`src/rtl/ara_sys_arbiter.sv`:
```
// Packet-level arbiter merging the Ara and Ariane request streams onto one master port.
// Ara is preferred, but only for a bounded streak of packets while Ariane is kept waiting.
module ara_sys_arbiter #(
  parameter int unsigned DataWidth    = 64,
  parameter int unsigned MaxAraStreak = 4
) (
  input  logic                 clk_i,
  input  logic                 rst_ni,
  input  logic                 ara_valid_i,
  output logic                 ara_ready_o,
  input  logic [DataWidth-1:0] ara_data_i,
  input  logic                 ara_last_i,
  input  logic                 ariane_valid_i,
  output logic                 ariane_ready_o,
  input  logic [DataWidth-1:0] ariane_data_i,
  input  logic                 ariane_last_i,
  output logic                 mst_valid_o,
  input  logic                 mst_ready_i,
  output logic [DataWidth-1:0] mst_data_o,
  output logic                 mst_last_o,
  output logic                 mst_sel_o,
  output logic [3:0]           streak_o
);

  typedef enum logic [1:0] {
    IDLE        = 2'd0,
    LOCK_ARIANE = 2'd1,
    LOCK_ARA    = 2'd2
  } state_e;

  localparam logic [3:0] StreakMax = 4'(MaxAraStreak);

  state_e     state_q, state_d;
  logic [3:0] streak_q, streak_d;
  logic       sel;
  logic       hs;
  logic       pkt_done;

  always_ff @(posedge clk_i or negedge rst_ni) begin
    if (!rst_ni) begin
      state_q  <= IDLE;
      streak_q <= 4'd0;
    end else begin
      state_q  <= state_d;
      streak_q <= streak_d;
    end
  end

  // Source selection: fixed while locked, arbitrated only in IDLE.
  always_comb begin
    sel = 1'b1;
    unique case (state_q)
      LOCK_ARIANE: sel = 1'b0;
      LOCK_ARA:    sel = 1'b1;
      default: begin
        if (ara_valid_i && ariane_valid_i) sel = (streak_q < StreakMax);
        else if (ariane_valid_i)           sel = 1'b0;
        else                               sel = 1'b1;
      end
    endcase
  end

  always_comb begin
    mst_sel_o      = sel;
    mst_valid_o    = sel ? ara_valid_i : ariane_valid_i;
    mst_data_o     = sel ? ara_data_i  : ariane_data_i;
    mst_last_o     = sel ? ara_last_i  : ariane_last_i;
    ara_ready_o    = 1'b0;
    ariane_ready_o = 1'b0;
    // In IDLE with nothing valid no port is offered a ready.
    if (state_q != IDLE || mst_valid_o) begin
      if (sel) ara_ready_o    = mst_ready_i;
      else     ariane_ready_o = mst_ready_i;
    end
  end

  assign hs       = mst_valid_o && mst_ready_i;
  assign pkt_done = hs && mst_last_o;
  assign streak_o = streak_q;

  always_comb begin
    state_d = state_q;
    unique case (state_q)
      LOCK_ARIANE, LOCK_ARA: if (pkt_done) state_d = IDLE;
      default: begin
        // Lock as soon as a beat is presented so it cannot be withdrawn or switched.
        if (mst_valid_o && !pkt_done) state_d = sel ? LOCK_ARA : LOCK_ARIANE;
        else                          state_d = IDLE;
      end
    endcase
  end

  always_comb begin
    streak_d = streak_q;
    if (pkt_done) begin
      if (sel && ariane_valid_i)
        streak_d = (streak_q >= StreakMax) ? StreakMax : streak_q + 4'd1;
      else
        streak_d = 4'd0;
    end
  end

endmodule

```
`config.mk`:
```
export PLATFORM = asap7
export DESIGN_NAME = ara_sys_arbiter
export DESIGN_NICKNAME = d
export VERILOG_FILES = /design/src/rtl/ara_sys_arbiter.sv
export SDC_FILE = /design/constraint.sdc
export NUM_CORES = 1
export LEC_CHECK = 0
export BUFFER_PORTS_ARGS = -buffer_cell BUFx2_ASAP7_75t_R
export CAP_MARGIN = 20
export CORE_UTILIZATION = 35
export CORNER = TC
export CTS_CLUSTER_SIZE = 40
export DETAILED_ROUTE_END_ITERATION = 8
export PLACE_DENSITY = 0.83
export SYNTH_ARGS = -nofsm -noshare
export SYNTH_HDL_FRONTEND = slang
export SYNTH_SLANG_ARGS = --single-unit
```
`constraint.sdc`:
```
# times in ps, capacitances in fF
create_clock -name clk_i -period 760 [get_ports clk_i]
set_clock_uncertainty 10 [all_clocks]
set_input_delay 38 -clock clk_i [delete_from_list [all_inputs] [get_ports clk_i]]
set_output_delay 38 -clock clk_i [all_outputs]
set_load 2 [all_outputs]
```
After elaboration in Yosys (flattened, before gate mapping):

Index checks and enable logic that the tools add are counted.

* bits in registers: 6
* bits of input ports: 135
* output and inout port bits: 73
* word-level logic and storage cells: 33

* $add $sub $neg: 1
* magnitude comparators: 2
* equal/unequal tests: 3
* mux-type cells: 16
* reductions and logical operators: 9

Operators by type and width (number)
* 64-bit two-way mux: 1
* 1-bit two-way mux: 8
* 2-bit two-way mux: 4
* 4-bit two-way mux: 2
* 1-bit logical AND: 5
* 4-bit by 1-bit adder with 4-bit output (second input constant): 1
* 4-bit by 3-bit greater-or-equal comparator with 1-bit output (second input constant): 1
* 4-bit by 3-bit < comparator with 1-bit output (second input constant): 1
* 2-bit by 1-bit equality test with 1-bit output (second input constant): 1
* 2-bit equality test (second input constant): 1
* 2-bit != test (second input constant): 1
* 1-bit case mux with 2 select lines: 1
* 2-bit nonzero test: 1
* 2-bit OR reduction: 1
* 1-bit zero test: 1
* 1-bit logical OR: 1

Depth between registers and ports, before layout:

* word-level depth: 10
* mapped depth: 7
* gate-level depth less buffers: 6

Worst setup path after synthesis:

Ideal clock, no wire load.

* kind: reg-to-output
* start point: reg state_q[0]
* end point: out mst_data_o[14]
* arrival time: 238.5 ps
* data required time: 712.0 ps
* slack: 473.5 ps
* cell stages (with the launch flop): 8
* buffers on the path: 2
* path through: DFFASRHQNx1 INVx1 AO22x2 AND2x2 INVx1 BUFx3 BUFx3 AO21x1

* word-level cells in the longest chain between the ends: 3
* elaborated cells between the ends (all ways): 4
* those cells by class: eq/ne (2); mux (2)

Ends and longest elaborated chain
* start, declared: line 33 `state_e state_q, state_d;`
* start signal, assigned: line 44 `state_q <= state_d;`
* 2-bit equality test / 2-bit by 1-bit equality test with 1-bit output (equally long branches): line 52 `unique case (state_q)`
* 1-bit case mux with 2 select lines (*): line 52
* 64-bit two-way mux (*): line 66 `mst_data_o = sel ? ara_data_i : ariane_data_i;`
* end, declared: line 19 `output logic [DataWidth-1:0] mst_data_o,`

Mark *: on every way between the ends. The rest lies on a longest branch, timed or not.

Worst setup path in the final report:

* start point: reg streak_q[2], in the netlist streak_o[2]
* end point: out mst_data_o[58]

* word-level cells in the longest chain between the ends: 4

Ends and longest elaborated chain
* start, declared: line 34 `logic [3:0] streak_q, streak_d;`
* start signal, assigned: line 45 `streak_q <= streak_d;`
* 4-bit by 3-bit < comparator with 1-bit output: line 56 `if (ara_valid_i && ariane_valid_i) sel = (streak_q < StreakMax);`
* 1-bit two-way mux: line 56
* 1-bit case mux with 2 select lines: line 52
* 64-bit two-way mux: line 66

Every way passes these cells.

==> summary.md <==
| Metric | Value |
|---|---|
| Outcome | finished clean |
| R2R Path Start | state_q[0] |
| Longest Clk Path Bufs | 2 |
| CP Launch Type | register |
| Fin Setup TNS | 0 ps |
| Dpl cell area | 33.7 sq um |
| Detailed Routing Iterations Pass 1 | 4 |
| Finished Layout Cells | 446 |
| M3 WL | 348 microns |
| Seq/Total Area, Yosys | 10.1% |
| Placer Congestion | 0.570 |
| # port buffers | 206 |
| Final period utilization | 70.0% |
| GRT M3 Usage | 20.9% |
| Post-Synthesis Cells | 201 |
| Grt peak-use layer | M2 |
| Via count | 2848 |
| Post-route ant nets | 0 |
| Period minus WS final | 532 ps |
| Total Routing Usage GR | 11.3% |
| Critical Path Max Stage Delay | 114 ps |
| Leakage power | 28.8 nW |
| Core region area | 51.2 sq um |
| WP data required | 712 ps |
| Clk sinks | 5 |
| RSZ-0062 raised after global routing | no |
| Post-route cell area | 34.3 sq um |
| Reg clk slew, reported paths | 15 ps |
| Area grow syn2layout | 82.0% |
| Area leader, netlist | AND3x1 |
| Cell Area, Synth | 18.8 sq um |
| M4 Use GR | 5.77% |
| Hold Crit Class | input port to asynchronous set/reset pin |
| Max-cap viol count | 0 |
| Final Core Density | 67.0% |
| Ports | 208 |
| Critical Path End Type | output port |
| Die ar. | 87.2 sq um |
| Final setup viols | 0 |
| First-pass GRT wire length | 1280 microns |
| Worst Setup SP | streak_o[2] |
| #FFs+latches synth | 5 |
| H-tree Lvls | 1 |
| Fin Hold WS | 13.9 ps |
| CP max stage cell | AO22x2 |
| Syn Area/Cell | 0.0937 sq um |
| Total of warnings raised by yosys | 1 |
| Worst relative slew slack | 26.7% |
| WL M4 | 158 microns |
| Skew-Pair Late Insertion Delay | 37 ps |
| CP Buf/Inv Count | 2 |
| CTS resizes | 0 |
| Fin nets | 530 |
| Largest cells by area after synthesis | AND3x1 32%, AO21x1 31%, DFFASRHQNx1 10% |
| CP Cell Sequence | NAND2x1 -> AO22x2 -> AND2x2 -> INVx2 -> AO21x1 -> BUFx2 |
| Inserted Diodes | 0 |
| Crit Path Max Fanout | 68 |
| Vias per Instance | 6.39 |
| Max Clk Rate | 1880 MHz |
| Initial DRC count | 61 |
| Post-Route WL | 876 microns |
| VDD IR max | 0.804 mV |
| Initial Util | 36.8% |
| Share of cells above drive strength 1 | 58.1% |
| DR WL/cell | 1.96 microns |
| CTS tree | built |
| R2R Setup Slk | 367 ps |
| Die X | 9.34 microns |
| Delay-heaviest family, CP | compound AO/OA/AOI/OAI gates |
| Clock buffer count from CTS | 3 |
| GR Overflow Total | 0 |
| # DRC | 0 |
| Slew Viols, Final | 0 |
| Chip Height | 9.34 microns |
| CTS root buffer | BUFx2 |
| Dpl hpwl | 722 microns |
| Largest net degree at the start of global routing | 69 |
| Worst-margin pin slew | 235 ps |
| Pwr per Cell Area | 2860 nW/um^2 |
| Hold Vio Cnt, Final | 0 |
| M2 GRT Util | 21.8% |
| Top-area cell type share of the netlist area | 31.6% |
| Rows | 26 |
| M2 Wirelength | 264 microns |
| Number of distinct library cells after synthesis | 25 |
| Vias in the first global route | 2637 |
| Cells after DPL | 440 |
| Setup CP Type | register to output port |
| Critical path data arrival time | 484 ps |
[logic make-up after synthesis]
kind of cell           share of synthesized area [%]
AOI/OAI and AO/OA                               38.7
buffers and inverters                           12.6
DFF                                             10.1
and+or+nand+nor                                 38.2
other                                          0.464
[worst paths after layout]
kind                       depth (start not counted)             end
setup / recovery                                   6  mst_data_o[58]
hold / removal                                     3     streak_o[1]
setup reg to reg                                   6     streak_o[1]
hold reg to reg                                    2     streak_o[1]
max in group asynchronous                          3      state_q[0]
min in group clk_i                                 3      state_q[1]
[area by class of cell]
cell class	count	area (sq um)
Tie cell	6	0.262
Multi-Input combinational cell	161	14.5
Fill cell	331	16.9
Sequential cell	5	1.90
Tap cell	52	1.52
Clock buffer	4	0.423
Timing Repair Buffer	209	15.3
Inverter	9	0.452
[state kept, by name, summed over array words and instances, names as in the netlist]
register	count
state_q	2
streak_o	3
[synth_stat cells]
library cell,n
AND2x2,3
AND3x1,68
AND4x1,1
AO21x1,66
AO21x2,1
AO22x1,1
AO22x2,1
AO32x1,1
AOI21x1,1
BUFx2,17
BUFx3,5
BUFx4f,1
BUFx6f,1
DFFASRHQNx1,5
INVx1,8
INVx4,1
NAND2x1,7
NOR2x1,1
OA211x2,2
OA21x2,4
OA22x2,1
OAI21x1,1
OR2x2,2
TIEHIx1,1
TIELOx1,1
[worst register-to-register path, stage delays in order, from the launching register on]
cell	delay [ps]
DFFASRHQNx1	75
INVx1	23
AO22x2	113
AND3x1	62
OA211x2	41
AND4x1	35
AO21x2	17
[power by group]
group,switching (W),internal (W)
Sequential,0.00000232,0.00000892
Combinational,0.0000372,0.0000366
Clock,0.00000364,0.00000949
[metal layers]
layer  up-vias  share of wire (%)
M4         113                 18
M2        1326                 30
M3         306                 40
M7           -                  0
M6           0                  0
M5           0                 12
M1        1103                  -
[cells in the final DEF (no fill, tap or decap), types with 2 or more instances in the layout]
master and instances:
NAND2x1 7, AND3x1 68, INVx1 7, OA211x2 2, DFFASRHQNx1 5, OR2x2 2, AND2x2 3, TIEHIx1 5
AO21x1 66, BUFx2 211, OA21x2 4
[through the flow]
| stage | total power, W | setup WS [ps] |
|---|---|---|
| global placement | 0.0000843 | 296 |
| CTS | 0.0000983 | 249 |
| floorplan | 0.0000579 | 474 |
| finish | 0.0000982 | 228 |
| global route | 0.000102 | 215 |
| detailed placement | 0.0000848 | 291 |
[what timing repair did]
action / 4_1_cts / 5_1_grt
endpoints found under the hold margin: 5 / 0
hold buffers: 2 / 0
setup buffers: 0 / 0
Power figures use the tool's default switching activity.
